### src/rtl/rns_pkg.sv
// Shared definitions for the RNS ALU: opcode encoding, per-lane moduli and the
// default residue width.
package rns_pkg;

  localparam int RES_WID_DEF = 8;
  localparam int MAX_DOMAINS = 4;

  localparam int unsigned MODULI [MAX_DOMAINS] = '{251, 241, 239, 233};

  typedef enum logic [1:0] {
    OP_ADD  = 2'b00,
    OP_SUB  = 2'b01,
    OP_MUL  = 2'b10,
    OP_PASS = 2'b11
  } rns_op_e;

endpackage

### src/rtl/rns_lane.sv
// One residue lane: operand range check, modular add/sub/pass, and (when
// RNS_MUL_EN is defined) an MSB-first shift-and-add modular multiplier.
module rns_lane
  import rns_pkg::*;
#(
  parameter int          RES_WID = RES_WID_DEF,
  parameter int unsigned MODULUS = 251
) (
  input  logic               clk,
  input  logic               reset,
  input  logic               i_accept,
  input  logic [1:0]         i_op,
  input  logic [RES_WID-1:0] i_a,
  input  logic [RES_WID-1:0] i_b,
`ifdef RNS_MUL_EN
  input  logic               i_step,
  input  logic               i_last,
`endif
  output logic [RES_WID-1:0] o_res,
  output logic               o_err
);

  localparam logic [RES_WID:0] M_EXT = (RES_WID+1)'(MODULUS);

  // Operands are below the modulus, so one conditional subtract suffices.
  function automatic logic [RES_WID-1:0] add_mod(input logic [RES_WID-1:0] x,
                                                 input logic [RES_WID-1:0] y);
    logic [RES_WID:0] s;
    s = {1'b0, x} + {1'b0, y};
    if (s >= M_EXT) s = s - M_EXT;
    return RES_WID'(s);
  endfunction

  function automatic logic [RES_WID-1:0] sub_mod(input logic [RES_WID-1:0] x,
                                                 input logic [RES_WID-1:0] y);
    logic [RES_WID:0] s;
    s = {1'b0, x} - {1'b0, y};
    if (x < y) s = s + M_EXT;
    return RES_WID'(s);
  endfunction

  logic               w_range_err;
  logic               w_err;
  logic [RES_WID-1:0] w_res;
  logic [RES_WID-1:0] r_res;
  logic               r_err;

  assign w_range_err = ({1'b0, i_a} >= M_EXT) || ({1'b0, i_b} >= M_EXT);

  always_comb begin
    w_res = '0;
    w_err = w_range_err;
    case (i_op)
      OP_ADD:  w_res = add_mod(i_a, i_b);
      OP_SUB:  w_res = sub_mod(i_a, i_b);
      OP_PASS: w_res = i_a;
      default: begin
`ifndef RNS_MUL_EN
        w_err = 1'b1;
`endif
      end
    endcase
    if (w_err) w_res = '0;
  end

`ifdef RNS_MUL_EN
  logic [RES_WID-1:0] r_a;
  logic [RES_WID-1:0] r_b;
  logic [RES_WID-1:0] r_acc;
  logic               r_bad;
  logic [RES_WID-1:0] w_acc_dbl;
  logic [RES_WID-1:0] w_acc_next;

  assign w_acc_dbl  = add_mod(r_acc, r_acc);
  assign w_acc_next = r_b[RES_WID-1] ? add_mod(w_acc_dbl, r_a) : w_acc_dbl;
`endif

  always_ff @(posedge clk) begin
    if (!reset) begin
      r_res <= '0;
      r_err <= 1'b0;
`ifdef RNS_MUL_EN
      r_a   <= '0;
      r_b   <= '0;
      r_acc <= '0;
      r_bad <= 1'b0;
`endif
    end else begin
      if (i_accept) begin
`ifdef RNS_MUL_EN
        if (i_op == OP_MUL) begin
          r_a   <= i_a;
          r_b   <= i_b;
          r_acc <= '0;
          r_bad <= w_range_err;
        end else begin
          r_res <= w_res;
          r_err <= w_err;
        end
`else
        r_res <= w_res;
        r_err <= w_err;
`endif
      end
`ifdef RNS_MUL_EN
      if (i_step) begin
        r_acc <= w_acc_next;
        r_b   <= {r_b[RES_WID-2:0], 1'b0};
        if (i_last) begin
          r_res <= r_bad ? '0 : w_acc_next;
          r_err <= r_bad;
        end
      end
`endif
    end
  end

  assign o_res = r_res;
  assign o_err = r_err;

endmodule

### src/rtl/rns_alu_pipe.sv
// Multi-lane residue-number-system ALU with valid/ready handshake and a shared
// control FSM. Define RNS_MUL_EN to build the iterative modular multiplier.
module rns_alu_pipe
  import rns_pkg::*;
#(
  parameter int NUM_DOMAINS = 1,
  parameter int RES_WID     = RES_WID_DEF
) (
  input  logic                           clk,
  input  logic                           reset,
  input  logic                           flush,
  input  logic                           in_valid,
  output logic                           in_ready,
  input  logic [1:0]                     in_op,
  input  logic [2:0]                     in_tag,
  input  logic [NUM_DOMAINS*RES_WID-1:0] op_a,
  input  logic [NUM_DOMAINS*RES_WID-1:0] op_b,
  output logic                           out_valid,
  input  logic                           out_ready,
  output logic [NUM_DOMAINS*RES_WID-1:0] out_data,
  output logic [2:0]                     out_tag,
  output logic [NUM_DOMAINS-1:0]         out_err
);

  if (NUM_DOMAINS < 1 || NUM_DOMAINS > MAX_DOMAINS) begin : g_bad_cfg
    $error("rns_alu_pipe: NUM_DOMAINS must be 1..4");
  end

`ifdef RNS_MUL_EN
  typedef enum logic [1:0] {ST_IDLE, ST_MUL_BUSY, ST_HOLD} state_e;
  localparam int CNT_W = $clog2(RES_WID + 1);
  logic [CNT_W-1:0] r_count;
  logic             w_mul_step;
  logic             w_mul_last;
`else
  typedef enum logic [0:0] {ST_IDLE, ST_HOLD} state_e;
`endif

  state_e     r_state;
  state_e     w_state_next;
  state_e     w_target;
  logic       w_in_ready;
  logic       w_accept;
  logic [2:0] r_tag;

  always_comb begin
    w_in_ready   = !flush && ((r_state == ST_IDLE) || ((r_state == ST_HOLD) && out_ready));
    w_accept     = in_valid && w_in_ready;
    w_target     = ST_HOLD;
`ifdef RNS_MUL_EN
    if (in_op == OP_MUL) w_target = ST_MUL_BUSY;
`endif
    w_state_next = r_state;
    case (r_state)
      ST_IDLE, ST_HOLD: begin
        if (w_accept) w_state_next = w_target;
        else if ((r_state == ST_HOLD) && out_ready) w_state_next = ST_IDLE;
      end
`ifdef RNS_MUL_EN
      ST_MUL_BUSY: if (w_mul_last) w_state_next = ST_HOLD;
`endif
      default: w_state_next = ST_IDLE;
    endcase
    if (flush) w_state_next = ST_IDLE;
  end

`ifdef RNS_MUL_EN
  // Lanes are frozen while flushing so a killed multiply never reaches the output.
  assign w_mul_step = (r_state == ST_MUL_BUSY) && !flush;
  assign w_mul_last = w_mul_step && (r_count == CNT_W'(RES_WID - 1));
`endif

  always_ff @(posedge clk) begin
    if (!reset) begin
      r_state <= ST_IDLE;
      r_tag   <= '0;
`ifdef RNS_MUL_EN
      r_count <= '0;
`endif
    end else begin
      r_state <= w_state_next;
      if (w_accept) r_tag <= in_tag;
`ifdef RNS_MUL_EN
      if (w_accept) r_count <= '0;
      else if (w_mul_step) r_count <= r_count + CNT_W'(1);
`endif
    end
  end

  assign in_ready  = w_in_ready;
  assign out_valid = (r_state == ST_HOLD);
  assign out_tag   = r_tag;

  for (genvar gi = 0; gi < NUM_DOMAINS; gi++) begin : g_lane
    rns_lane #(
      .RES_WID (RES_WID),
      .MODULUS (MODULI[gi])
    ) u_lane (
      .clk      (clk),
      .reset    (reset),
      .i_accept (w_accept),
      .i_op     (in_op),
      .i_a      (op_a[gi*RES_WID +: RES_WID]),
      .i_b      (op_b[gi*RES_WID +: RES_WID]),
`ifdef RNS_MUL_EN
      .i_step   (w_mul_step),
      .i_last   (w_mul_last),
`endif
      .o_res    (out_data[gi*RES_WID +: RES_WID]),
      .o_err    (out_err[gi])
    );
  end

endmodule
### config.mk
export PLATFORM = ihp-sg13g2
export DESIGN_NAME = rns_alu_pipe
export DESIGN_NICKNAME = d
export VERILOG_FILES = /design/src/rtl/rns_pkg.sv /design/src/rtl/rns_lane.sv /design/src/rtl/rns_alu_pipe.sv
export SDC_FILE = /design/constraint.sdc
export NUM_CORES = 1
export LEC_CHECK = 0
export ABC_AREA = 1
export BUFFER_PORTS_ARGS = -buffer_cell sg13g2_buf_4
export CORE_MARGIN = 20
export CORE_UTILIZATION = 45
export CTS_CLUSTER_DIAMETER = 100
export DETAILED_ROUTE_END_ITERATION = 10
export GPL_TIMING_DRIVEN = 1
export PLACE_DENSITY = 0.68
export SETUP_SLACK_MARGIN = 0.3
export SLEW_MARGIN = 20
export SYNTH_ARGS = -nofsm -noshare
export SYNTH_HDL_FRONTEND = slang
export SYNTH_SLANG_ARGS = --single-unit
### constraint.sdc
create_clock -name clk -period 2.36 [get_ports clk]
set_input_delay 0.236 -clock clk [delete_from_list [all_inputs] [get_ports clk]]
set_output_delay 0.236 -clock clk [all_outputs]
set_load 0.005 [all_outputs]
### ihp-sg13g2_excerpts/config.mk
# From ihp-sg13g2/config.mk (excerpt)
# The design's config.mk overrides what is set with ?=.
export DONT_USE_CELLS += \
sg13g2_lgcp_1 \
sg13g2_sighold \
sg13g2_slgcp_1 \
sg13g2_dfrbp_2
export MIN_ROUTING_LAYER    ?= Metal2
export MAX_ROUTING_LAYER    ?= Metal5
### ihp-sg13g2_excerpts/tech.lef
# From ihp-sg13g2/lef/sg13g2_tech.lef (excerpt)
LAYER Metal2
  TYPE ROUTING ;
  DIRECTION VERTICAL ;
  PITCH 0.48 ;
  WIDTH 0.20 ;
END Metal2
LAYER Metal3
  TYPE ROUTING ;
  DIRECTION HORIZONTAL ;
  PITCH 0.42 ;
  WIDTH 0.20 ;
END Metal3
LAYER Metal4
  TYPE ROUTING ;
  DIRECTION VERTICAL ;
  PITCH 0.48 ;
  WIDTH 0.20 ;
END Metal4
LAYER Metal5
  TYPE ROUTING ;
  DIRECTION HORIZONTAL ;
  PITCH 0.42 ;
  WIDTH 0.20 ;
END Metal5
# From ihp-sg13g2/lef/sg13g2_stdcell.lef (excerpt)
SITE CoreSite
  CLASS CORE ;
  SIZE 0.48 BY 3.78 ;
END CoreSite
### ihp-sg13g2_excerpts/setRC.tcl
# From ihp-sg13g2/setRC.tcl (excerpt)
# kohm/um and pF/um, for estimates until the routed wires are extracted.
set_layer_rc -layer Metal2 -resistance 2.53519E-03 -capacitance 1.69121E-04
set_layer_rc -layer Metal3 -resistance 1.54329E-03 -capacitance 1.82832E-04
set_layer_rc -layer Metal4 -resistance 6.31424E-04 -capacitance 1.66454E-04
set_layer_rc -layer Metal5 -resistance 6.84051E-04 -capacitance 8.57431E-05
set_wire_rc -signal -resistance 2.07259E-03 -capacitance 1.73072E-04
set_wire_rc -clock -resistance 2.48603E-03 -capacitance 1.44812E-04
### ihp-sg13g2_excerpts/cells.lib
/* An excerpt, not the whole library; the values are those that the flow read. It holds, for a
   selection of cell families, the type with the most instances after synthesis of the first run. It
   also covers part of the worst setup path after layout of the first run. Delay tables are given
   for some arcs of that path. Of an arc's conditions, only those that set its delay on the path are
   kept. Other cells, attributes and tables are omitted. */
/* ihp-sg13g2/lib/sg13g2_stdcell_typ_1p20V_25C.lib */
library (sg13g2_stdcell_typ_1p20V_25C) {
  delay_model : table_lookup;
  capacitive_load_unit (1,pf);
  leakage_power_unit : "1pW";
  time_unit : "1ns";
  voltage_unit : "1V";
  nom_temperature : 25;
  nom_voltage : 1.2;
  operating_conditions (sg13g2_stdcell_typ_1p20V_25C) {
    process : 1;
    temperature : 25;
    voltage : 1.2;
  }
  lu_table_template (TIMING_DELAY_7x7ds1) {
    variable_1 : input_net_transition;
    variable_2 : total_output_net_capacitance;
  }
  cell (sg13g2_a21oi_1) {
    area : 9.072;
    cell_leakage_power : 114.477;
    pin (Y) {
      direction : "output";
      function : "!((A1*A2)+B1)";
      max_capacitance : 0.3;
      timing () {
        related_pin : "A1";
        timing_sense : negative_unate;
        timing_type : combinational;
        cell_rise (TIMING_DELAY_7x7ds1) {
          index_1 ("0.0186, 0.0966, 0.174, 0.3294, 0.6408, 1.263, 2.5074");
          index_2 ("0.001, 0.0234, 0.039, 0.0648, 0.108, 0.18, 0.3");
          values ( \
            "0.0469102, 0.178703, 0.268736, 0.417645, 0.666346, 1.08112, 1.77306", \
            "0.0726478, 0.211162, 0.301619, 0.450773, 0.700058, 1.11469, 1.80719", \
            "0.0867366, 0.238452, 0.33006, 0.479457, 0.728737, 1.14493, 1.8359", \
            "0.104241, 0.286579, 0.384197, 0.536899, 0.787412, 1.20277, 1.8944", \
            "0.123357, 0.362764, 0.476565, 0.644055, 0.90416, 1.32262, 2.015", \
            "0.142695, 0.469674, 0.613915, 0.814119, 1.10644, 1.5496, 2.25152", \
            "0.167298, 0.610371, 0.806202, 1.06678, 1.42268, 1.93598, 2.69387" \
          );
        }
      }
    }
    pin (A1) {
      direction : "input";
      capacitance : 0.00301392;
      rise_capacitance : 0.00298592;
      fall_capacitance : 0.00304192;
    }
    pin (A2) {
      direction : "input";
      capacitance : 0.00304949;
      rise_capacitance : 0.00309582;
      fall_capacitance : 0.00300316;
    }
    pin (B1) {
      direction : "input";
      capacitance : 0.00287829;
      rise_capacitance : 0.0029488;
      fall_capacitance : 0.00280779;
    }
  }
  cell (sg13g2_inv_1) {
    area : 5.4432;
    cell_leakage_power : 63.0032;
    pin (Y) {
      direction : "output";
      function : "!(A)";
      max_capacitance : 0.3;
    }
    pin (A) {
      direction : "input";
      capacitance : 0.00286745;
      rise_capacitance : 0.0029192;
      fall_capacitance : 0.00281571;
    }
  }
  cell (sg13g2_nand2_1) {
    area : 7.2576;
    cell_leakage_power : 81.2456;
    pin (Y) {
      direction : "output";
      function : "!(A*B)";
      max_capacitance : 0.3;
    }
    pin (A) {
      direction : "input";
      capacitance : 0.00288593;
      rise_capacitance : 0.00292764;
      fall_capacitance : 0.00284422;
    }
    pin (B) {
      direction : "input";
      capacitance : 0.00297812;
      rise_capacitance : 0.00309603;
      fall_capacitance : 0.0028602;
    }
  }
  cell (sg13g2_nand3_1) {
    area : 9.072;
    pin (Y) {
      direction : "output";
      function : "!(A*B*C)";
      max_capacitance : 0.3;
      timing () {
        related_pin : "A";
        timing_sense : negative_unate;
        timing_type : combinational;
        cell_fall (TIMING_DELAY_7x7ds1) {
          index_1 ("0.0186, 0.0966, 0.174, 0.3294, 0.6408, 1.263, 2.5074");
          index_2 ("0.001, 0.0234, 0.039, 0.0648, 0.108, 0.18, 0.3");
          values ( \
            "0.0439296, 0.180243, 0.273306, 0.426913, 0.684112, 1.11264, 1.82685", \
            "0.0694206, 0.217081, 0.310674, 0.464647, 0.722055, 1.15111, 1.86538", \
            "0.0856332, 0.252329, 0.347774, 0.502035, 0.759518, 1.18809, 1.90242", \
            "0.108146, 0.311207, 0.416124, 0.575859, 0.834069, 1.2623, 1.97746", \
            "0.140848, 0.401689, 0.527262, 0.708536, 0.98259, 1.41476, 2.12781", \
            "0.187646, 0.531913, 0.692326, 0.915855, 1.23504, 1.70455, 2.43509", \
            "0.254861, 0.712685, 0.926169, 1.21319, 1.61689, 2.17871, 2.99382" \
          );
        }
      }
    }
    pin (A) {
      direction : "input";
      capacitance : 0.00287977;
      rise_capacitance : 0.00291574;
      fall_capacitance : 0.0028438;
    }
    pin (B) {
      direction : "input";
      capacitance : 0.00300949;
      rise_capacitance : 0.00311491;
      fall_capacitance : 0.00290407;
    }
    pin (C) {
      direction : "input";
      capacitance : 0.00297917;
      rise_capacitance : 0.00310025;
      fall_capacitance : 0.00285809;
    }
  }
  cell (sg13g2_o21ai_1) {
    area : 9.072;
    pin (Y) {
      direction : "output";
      function : "!((A1+A2)*B1)";
      max_capacitance : 0.3;
      timing () {
        related_pin : "B1";
        timing_sense : negative_unate;
        timing_type : combinational;
        when : "(!A1 * A2)";
        cell_fall (TIMING_DELAY_7x7ds1) {
          index_1 ("0.0186, 0.0966, 0.174, 0.3294, 0.6408, 1.263, 2.5074");
          index_2 ("0.001, 0.0234, 0.039, 0.0648, 0.108, 0.18, 0.3");
          values ( \
            "0.0305325, 0.125421, 0.189685, 0.295857, 0.473533, 0.769475, 1.2627", \
            "0.0513187, 0.164905, 0.230136, 0.336448, 0.514298, 0.81075, 1.30396", \
            "0.0623565, 0.198658, 0.268314, 0.376429, 0.554242, 0.850408, 1.34397", \
            "0.0764785, 0.250706, 0.332275, 0.450627, 0.633447, 0.929889, 1.42266", \
            "0.0946925, 0.325776, 0.429484, 0.57201, 0.778373, 1.08925, 1.58432", \
            "0.116567, 0.429012, 0.565673, 0.750947, 1.00547, 1.36629, 1.89842", \
            "0.139551, 0.558188, 0.747135, 0.995308, 1.33004, 1.78661, 2.42144" \
          );
        }
      }
    }
    pin (A1) {
      direction : "input";
      capacitance : 0.00337155;
      rise_capacitance : 0.00346418;
      fall_capacitance : 0.00327892;
    }
    pin (A2) {
      direction : "input";
      capacitance : 0.0033406;
      rise_capacitance : 0.00352754;
      fall_capacitance : 0.00315366;
    }
    pin (B1) {
      direction : "input";
      capacitance : 0.00320963;
      rise_capacitance : 0.00329962;
      fall_capacitance : 0.00311964;
    }
  }
  cell (sg13g2_xnor2_1) {
    area : 14.5152;
    cell_leakage_power : 194.767;
    pin (Y) {
      direction : "output";
      function : "!(A^B)";
      max_capacitance : 0.3;
    }
    pin (A) {
      direction : "input";
      capacitance : 0.00562179;
      rise_capacitance : 0.00565498;
      fall_capacitance : 0.0055886;
    }
    pin (B) {
      direction : "input";
      capacitance : 0.00508831;
      rise_capacitance : 0.00510961;
      fall_capacitance : 0.00506701;
    }
  }
}
# The excerpt's cells in the synthesized netlist of the first run
# synth_cell_usage
lib_cell,n,area_um2
nand2_1,63,457.2
a21oi_1,24,217.7
inv_1,23,125.2
nand3_1,15,136.1
xnor2_1,14,203.2
o21ai_1,11,99.8
types not in the excerpt (20),79,1342.6
total,229,2581.9

# Slew, load and delay along the final worst setup path of the first run
# Loads are pin plus wire capacitance. Wire resistance can move a delay away from a plain table lookup.
# layout_launch
kind,input to register
port_arrival_ns,0.2360
# layout_arcs
lib_cell,arc,edges,input_wire_delay_ns,input_slew_ns,output_load_pF,cell_delay_ns
buf_4,A->X,rise->rise,0.0001,0.0001,0.0266,0.0817
nand2_1,B->Y,rise->fall,0.0002,0.0412,0.0033,0.0520
nand2_1,B->Y,fall->rise,0.0000,0.0339,0.0055,0.0450
o21ai_1,B1->Y,rise->fall,0.0001,0.0373,0.0089,0.0704
o21ai_1,A1->Y,fall->rise,0.0001,0.0700,0.0133,0.1731
nand2b_2,B->Y,rise->fall,0.0002,0.1652,0.0061,0.0748
nand2_2,A->Y,fall->rise,0.0001,0.0542,0.0132,0.0494
nand2_2,A->Y,rise->fall,0.0001,0.0435,0.0100,0.0554
nand2_2,A->Y,fall->rise,0.0001,0.0473,0.0090,0.0404
xnor2_1,B->Y,rise->rise,0.0000,0.0361,0.0126,0.1230
nand2_1,B->Y,rise->fall,0.0003,0.1385,0.0078,0.1020
nor2b_2,A->Y,fall->rise,0.0001,0.0665,0.0122,0.0789
nor2b_2,B_N->Y,rise->rise,0.0001,0.0726,0.0144,0.1445
nand2_2,B->Y,rise->fall,0.0001,0.0865,0.0127,0.0826
nand2_2,A->Y,fall->rise,0.0001,0.0663,0.0133,0.0534
buf_8,A->X,rise->rise,0.0001,0.0512,0.0259,0.0814
nand3_1,A->Y,rise->fall,0.0002,0.0272,0.0078,0.0887
nand2_1,A->Y,fall->rise,0.0001,0.0914,0.0076,0.0671
nand2_2,B->Y,rise->fall,0.0001,0.0529,0.0054,0.0540
nand3_1,A->Y,fall->rise,0.0001,0.0378,0.0068,0.0492
nand2_1,A->Y,rise->fall,0.0001,0.0528,0.0049,0.0577
a21oi_1,A1->Y,fall->rise,0.0000,0.0505,0.0029,0.0689
# layout_capture
arrival_ns,1.9319
required_ns,2.4150
path_slack_ns,0.4830

==> run_results.csv, run 1 <==
group,metric,value,unit
status,status,"finished, final reports clean",
worst_setup_path,crit_path_frequent_cell,"nand2_2",
synthesis,synthCells,229,
worst_setup_path,r2r_slack,1.19,ns
worst_setup_path,critPathKind,"primary input to flip-flop",
clock_tree,root_buffer,"buf_4",
min_path,hold_path_startpoint,"flush",
power,ir_worst_vdd,0.00114,V
worst_setup_path,critPathSlowestCell,"o21ai_1",
clock_tree,clock_path_buffers,2,
detailed_routing,totalWireLength,5410,um
clock_tree,clk_latency,0.18,ns
timing,rsz0062_at_grt,"false",
global_route,grt_overflow,0,
final_layout,postLayoutCoreUtil,0.620,
worst_setup_path,required,2.41,ns
worst_setup_path,start_kind,"primary input",
synthesis,synth.avg_cell_area,11.3,um2
detailed_routing,metal2_length,3050,um
place,dp_cells,283,
synthesis,syn-cell-area,2580,um2
synthesis,ys_ff_latch,13,
timing,setup_ws,0.483,ns
worst_setup_path,path_cells,"buf_4, nand2_1, nand2_1, o21ai_1, o21ai_1, nand2b_2, nand2_2, nand2_2, nand2_2, xnor2_1, nand2_1, nor2b_2, nor2b_2, nand2_2, nand2_2, buf_8, nand3_1, nand2_1, nand2_2, nand3_1, nand2_1, a21oi_1",
synthesis,ys_warn_count,1,
final_layout,area_growth,29.9,%
final_layout,drive_gt1_frac,0.253,
place,gp_congestion,0.509,
floorplan,floorplan.die.height,116,um
worst_setup_path,crit_path_max_fanout,6,
job,drv_cap,0,
detailed_routing,firstDrtPassIters,4,
detailed_routing,post_drt_wl_per_cell,18.5,um
final_layout,diodes,0,
floorplan,taps,0,
power,p_leak,0.138,uW
synthesis,synth.distinct_cells,26,
place,numPortBuffers,39,
timing,worstMarginPinSlew,0.273,ns
detailed_routing,route.detailed.drc,0,
clock_tree,cts_tree,"done",
timing,hold_viol,0,
worst_setup_path,r2r_cells,6,
clock_tree,cts.clk_slew.worst_paths,0.05,ns
min_path,min_to,"out_valid$_SDFFE_PP0P_",
detailed_routing,num_vias,1507,
worst_setup_path,crit_path_end_kind,"flip-flop",
clock_tree,cts-hold-fix-buffers,0,
min_path,min_path_type,"primary input to flip-flop",
global_route,grt_pass1_vias,1542,
timing,drv_fanout,0,
detailed_routing,wl_metal3,2340,um
timing,fin_crit,1.88,ns
final_layout,finalNetCount,319,
global_route,grt_pass1_wl,8960,um
timing,max_freq,0.533,GHz
timing,skew,0.00113,ns
worst_setup_path,slowest_delay,0.17,ns
worst_setup_path,r2r-start,"out_valid$_SDFFE_PP0P_",
floorplan,dieArea,13400,um2
synthesis,synth_seq_area_share,0.247,
timing,setup_viol,0,
place,dp_hpwl,4680,um
worst_setup_path,r2r-end,"g_lane[0].u_lane.o_res[1]$_SDFFE_PN0P_",
worst_setup_path,arrival,1.93,ns
global_route,antenna_found_initial,0,
clock_tree,clkSinkCount,13,
global_route,grt_max_degree,9,
detailed_routing,drt-vias-per-instance,5.16,
floorplan,initial_utilization,0.477,
detailed_routing,route.metal4.wl,18,um
timing,relSlewSlack,0.891,
clock_tree,numCtsBuffers,3,
clock_tree,h-tree-depth,1,
floorplan,row_count,19,
detailed_routing,drt_iter0_drc,68,
timing,min_period_over_period,0.795,
detailed_routing,detail-route-antenna-nets,0,
power,power.density,194,nW/um2
place,dp_slack,0.164,ns
floorplan,die_w,116,um
floorplan,core-area,5410,um2
min_path,hold_depth,2,
timing,fin_tns_setup,0,ns
synthesis,yosys_most_used_dff,"dfrbpq_1",
global_route,grtUsageTotal,0.0581,
final_layout,stdcell_count,292,
timing,slew_violations,0,
floorplan,io_pins,40,
## through the flow
stage	power, uW	hold WS [ns]	cell area, um2
3_5_place_dp	550	0.286	3250
2_1_floorplan	473	0.272	2670
4_1_cts	646	0.189	3300
6_report	651	0.189	3350
3_3_place_gp	550	0.280	3250
5_1_grt	690	0.187	3350
## state kept, by name (all words and copies together), names as in the netlist
register,count
out_tag,3
g_lane.u_lane.o_res,8
g_lane.u_lane.o_err,1
out_valid,1
## power breakdown
part           total [uW]  internal, uW  switching [uW]
Sequential            314           311            3.68
Combinational         241           110             131
Clock                96.3          48.2            48.0
## synthesized netlist by cell type, types with 2 or more instances
cell type,number,area (um2)
o21ai_1,11,99.8
nand2_2,22,240
inv_1,23,125
nand2b_1,6,54.4
nand4_1,3,32.7
and2_1,2,18.1
nor2_1,8,58.1
xor2_1,5,72.6
nand3_1,15,136
nor2b_2,3,38.1
a21o_1,3,38.1
nand2_1,63,457
nor2b_1,2,18.1
dfrbpq_1,13,637
a21oi_1,24,218
nor3_1,3,27.2
xnor2_1,14,203
## placed cells by master (no fill, tap or decap), drive strengths merged, types with 7 or more instances in the layout
cell type  instances
tiehi             13
o21ai             11
nand2             85
inv               25
nor2               9
dfrbpq            13
nand2b             7
nand3             15
a21oi             25
xnor2             14
buf               51
## per-layer routing
layer	vias to the layer above	global-route usage	share of wire
Metal5	-	0	0
Metal4	0	0	0.0033
Metal3	6	0.0907	0.43
Metal2	639	0.149	0.56
Metal1	862	-	-
## timing repair
item / 4_1_cts / 5_1_grt
resized for setup: 0 / 3
endpoints found under the hold margin: 0 / 0
setup buffers: 0 / 5
endpoints found under the setup margin: 0 / 6
## critical path, delay by kind of cell
kind            cells  cell delay (ns)
compound gates      3             0.31
xor+xnor            1             0.12
buf+inv             2             0.16
simple gates       16             1.08
## final cells by class
type / count / area [um2]
fillers: 343 / 2060
multi-input cells: 190 / 1790
inverters: 24 / 132
clock buffers: 3 / 43.5
flip-flops and latches: 13 / 637
tie cells: 13 / 94.3
repair buffers: 48 / 648
clock inverters: 1 / 5.44
## worst max path at each step
stage / cells past startpoint / endpoint / slack (ns) / start
floorplan: 22 / g_lane[0].u_lane.o_res[7]$_SDFFE_PN0P_ / 0.63 / op_b[1]
global placement: 22 / g_lane[0].u_lane.o_res[4]$_SDFFE_PN0P_ / 0.17 / op_a[0]
detailed placement: 23 / g_lane[0].u_lane.o_res[4]$_SDFFE_PN0P_ / 0.16 / op_a[0]
CTS: 22 / g_lane[0].u_lane.o_res[5]$_SDFFE_PN0P_ / 0.35 / op_a[0]
global route: 22 / g_lane[0].u_lane.o_res[7]$_SDFFE_PN0P_ / 0.27 / op_a[1]
finish: 22 / g_lane[0].u_lane.o_res[4]$_SDFFE_PN0P_ / 0.48 / op_a[1]
## cells by family after synthesis
logic type | share of synthesized area
other | 0.00281
flip-flops | 0.247
buffers and inverters | 0.0569
XOR/XNOR | 0.107
AO/OA/AOI/OAI | 0.148
AND/OR/NAND/NOR | 0.439
(Power assumes the default switching activity.)
==> run 2, diff against run 1 <==
Clock period 2.36 ns to 1.9 ns, I/O delays scaled along.
==> run_results.csv, run 2 (same netlist as run 1, synthesis figures left out) <==
group,metric,value,unit
status,status,"finished, final reports clean",
worst_setup_path,crit_path_max_fanout,3,
power,p_leak,0.109,uW
clock_tree,cts_tree,"done",
final_layout,stdcell_count,372,
final_layout,final_cell_mix,"buf_1, nand2_1, buf_4",
final_layout,drive_gt1_frac,0.274,
floorplan,dieArea,13400,um2
detailed_routing,detail-route-antenna-nets,0,
timing,drv_fanout,0,
final_layout,fillers,263,
global_route,grt_pass1_wl,11900,um
timing,rsz0062_at_grt,"true",
place,dp_slack,-0.0307,ns
place,numPortBuffers,39,
worst_setup_path,start_kind,"primary input",
timing,holdWs,0.154,ns
clock_tree,numCtsBuffers,3,
final_layout,finalNetCount,399,
final_layout,largest_reg_flops,8,
global_route,grt_pass1_vias,1941,
floorplan,io_pins,40,
clock_tree,clk_latency,0.17,ns
power,power.density,221,nW/um2
detailed_routing,totalWireLength,7530,um
clock_tree,clkSinkCount,13,
global_route,grt_max_degree,9,
job,drv_cap,0,
clock_tree,root_buffer,"buf_4",
global_route,antenna_found_initial,0,
final_layout,regArea,637,um2
timing,hold_viol,0,
power,ir_worst_vdd,0.00347,V
detailed_routing,drt_iter0_drc,188,
min_path,min_path_type,"primary input to flip-flop",
timing,slew_violations,0,
clock_tree,h-tree-depth,1,
timing,setup_ws,0.0289,ns
timing,worstMarginPinSlew,0.302,ns
worst_setup_path,critPathKind,"primary input to flip-flop",
timing,fin_crit,1.87,ns
worst_setup_path,required,1.95,ns
detailed_routing,route.detailed.drc,0,
worst_setup_path,crit_path_end_kind,"flip-flop",
floorplan,initial_utilization,0.477,
floorplan,core-area,5410,um2
detailed_routing,num_vias,1946,
clock_tree,cts.clk_slew.worst_paths,0.05,ns
global_route,grt_overflow,0,
timing,setup_viol,0,
clock_tree,clock_path_buffers,2,
final_layout,final_common_cell,"buf_1",
final_layout,diodes,0,
floorplan,die_w,116,um
place,gp_congestion,0.500,
worst_setup_path,arrival,1.92,ns
final_layout,area_growth,61.3,%
floorplan,floorplan.die.height,116,um
detailed_routing,drt-vias-per-instance,5.23,
detailed_routing,post_drt_wl_per_cell,20.2,um
global_route,grtUsageTotal,0.0772,
timing,max_freq,0.534,GHz
floorplan,row_count,19,
final_layout,multi_input_area,1870,um2
clock_tree,cts-hold-fix-buffers,0,
place,dp_hpwl,4790,um
place,dp_cells,295,
timing,skew,0.00107,ns
floorplan,taps,0,
detailed_routing,firstDrtPassIters,4,
timing,min_period_over_period,0.985,
timing,relSlewSlack,0.880,
[run 2: cell types whose count changed in the layout (fill, tap and decap cells not counted), sizes merged]
cell	change
buf	+80
[run 2: critical path, cell delays in order]
cell	delay (ns)
buf_16	0.06
nand2_2	0.04
buf_2	0.07
buf_2	0.07
buf_1	0.06
buf_1	0.08
buf_1	0.07
buf_2	0.07
buf_1	0.07
buf_1	0.07
buf_1	0.06
buf_1	0.07
buf_1	0.07
buf_1	0.06
buf_1	0.07
buf_2	0.07
buf_2	0.07
buf_1	0.06
buf_1	0.06
buf_1	0.07
buf_2	0.08
nand2_2	0.05
nand2_2	0.03
nand3_1	0.06
nand2_1	0.07
nand2_1	0.06
a21oi_1	0.07
[run 2: metal layers]
layer   global-route usage  part of all wire  wire length, um  vias up
Metal5                   0                 0                0        -
Metal4             0.00599             0.069              520        0
Metal2               0.217              0.58             4330      849
Metal3               0.102              0.36             2680       78
Metal1                   -                 -                -     1019
[run 2: area by class of cell]
| class | count | share of cell area |
|---|---|---|
| multi-input cells | 190 | 0.450 |
| repair buffers | 128 | 0.331 |
| flip-flops and latches | 13 | 0.153 |
| inverters | 24 | 0.0318 |
| tie cells | 13 | 0.0227 |
| clock buffers | 3 | 0.0105 |
| clock inverters | 1 | 0.00131 |
[run 2: metrics by stage]
step,power (uW),util,area [um2],setup TNS [ns]
final,921,0.769,4160,0
after global routing,978,0.769,4160,-0.132
after CTS,889,0.750,4060,0
after detailed placement,694,0.618,3340,-0.0307
after global placement,694,0.618,3340,-0.00569
after floorplan,587,-,2670,0
[run 2: timing repair]
action,CTS,global route
resized for setup,21,18
setup buffers,69,4
endpoints found under the setup margin,8,8
pin swaps,20,12
endpoints found under the hold margin,0,0
[run 2: path summary, 6_finish.rpt]
kind	start	endpoint	slack, ns	cells past startpoint
setup / recovery	op_a[0]	g_lane[0].u_lane.o_res[1]$_SDFFE_PN0P_	0.03	27
setup reg to reg	out_valid$_SDFFE_PP0P_	g_lane[0].u_lane.o_res[2]$_SDFFE_PN0P_	0.71	6
hold / removal	flush	out_valid$_SDFFE_PP0P_	0.15	2
hold reg to reg	g_lane[0].u_lane.o_err$_SDFFE_PN0P_	g_lane[0].u_lane.o_err$_SDFFE_PN0P_	0.31	2
[run 2: report_power, final]
| part | internal, uW | switching, uW |
|---|---|---|
| clock | 59.8 | 55.9 |
| combinational | 206 | 207 |
| sequential | 386 | 5.22 |
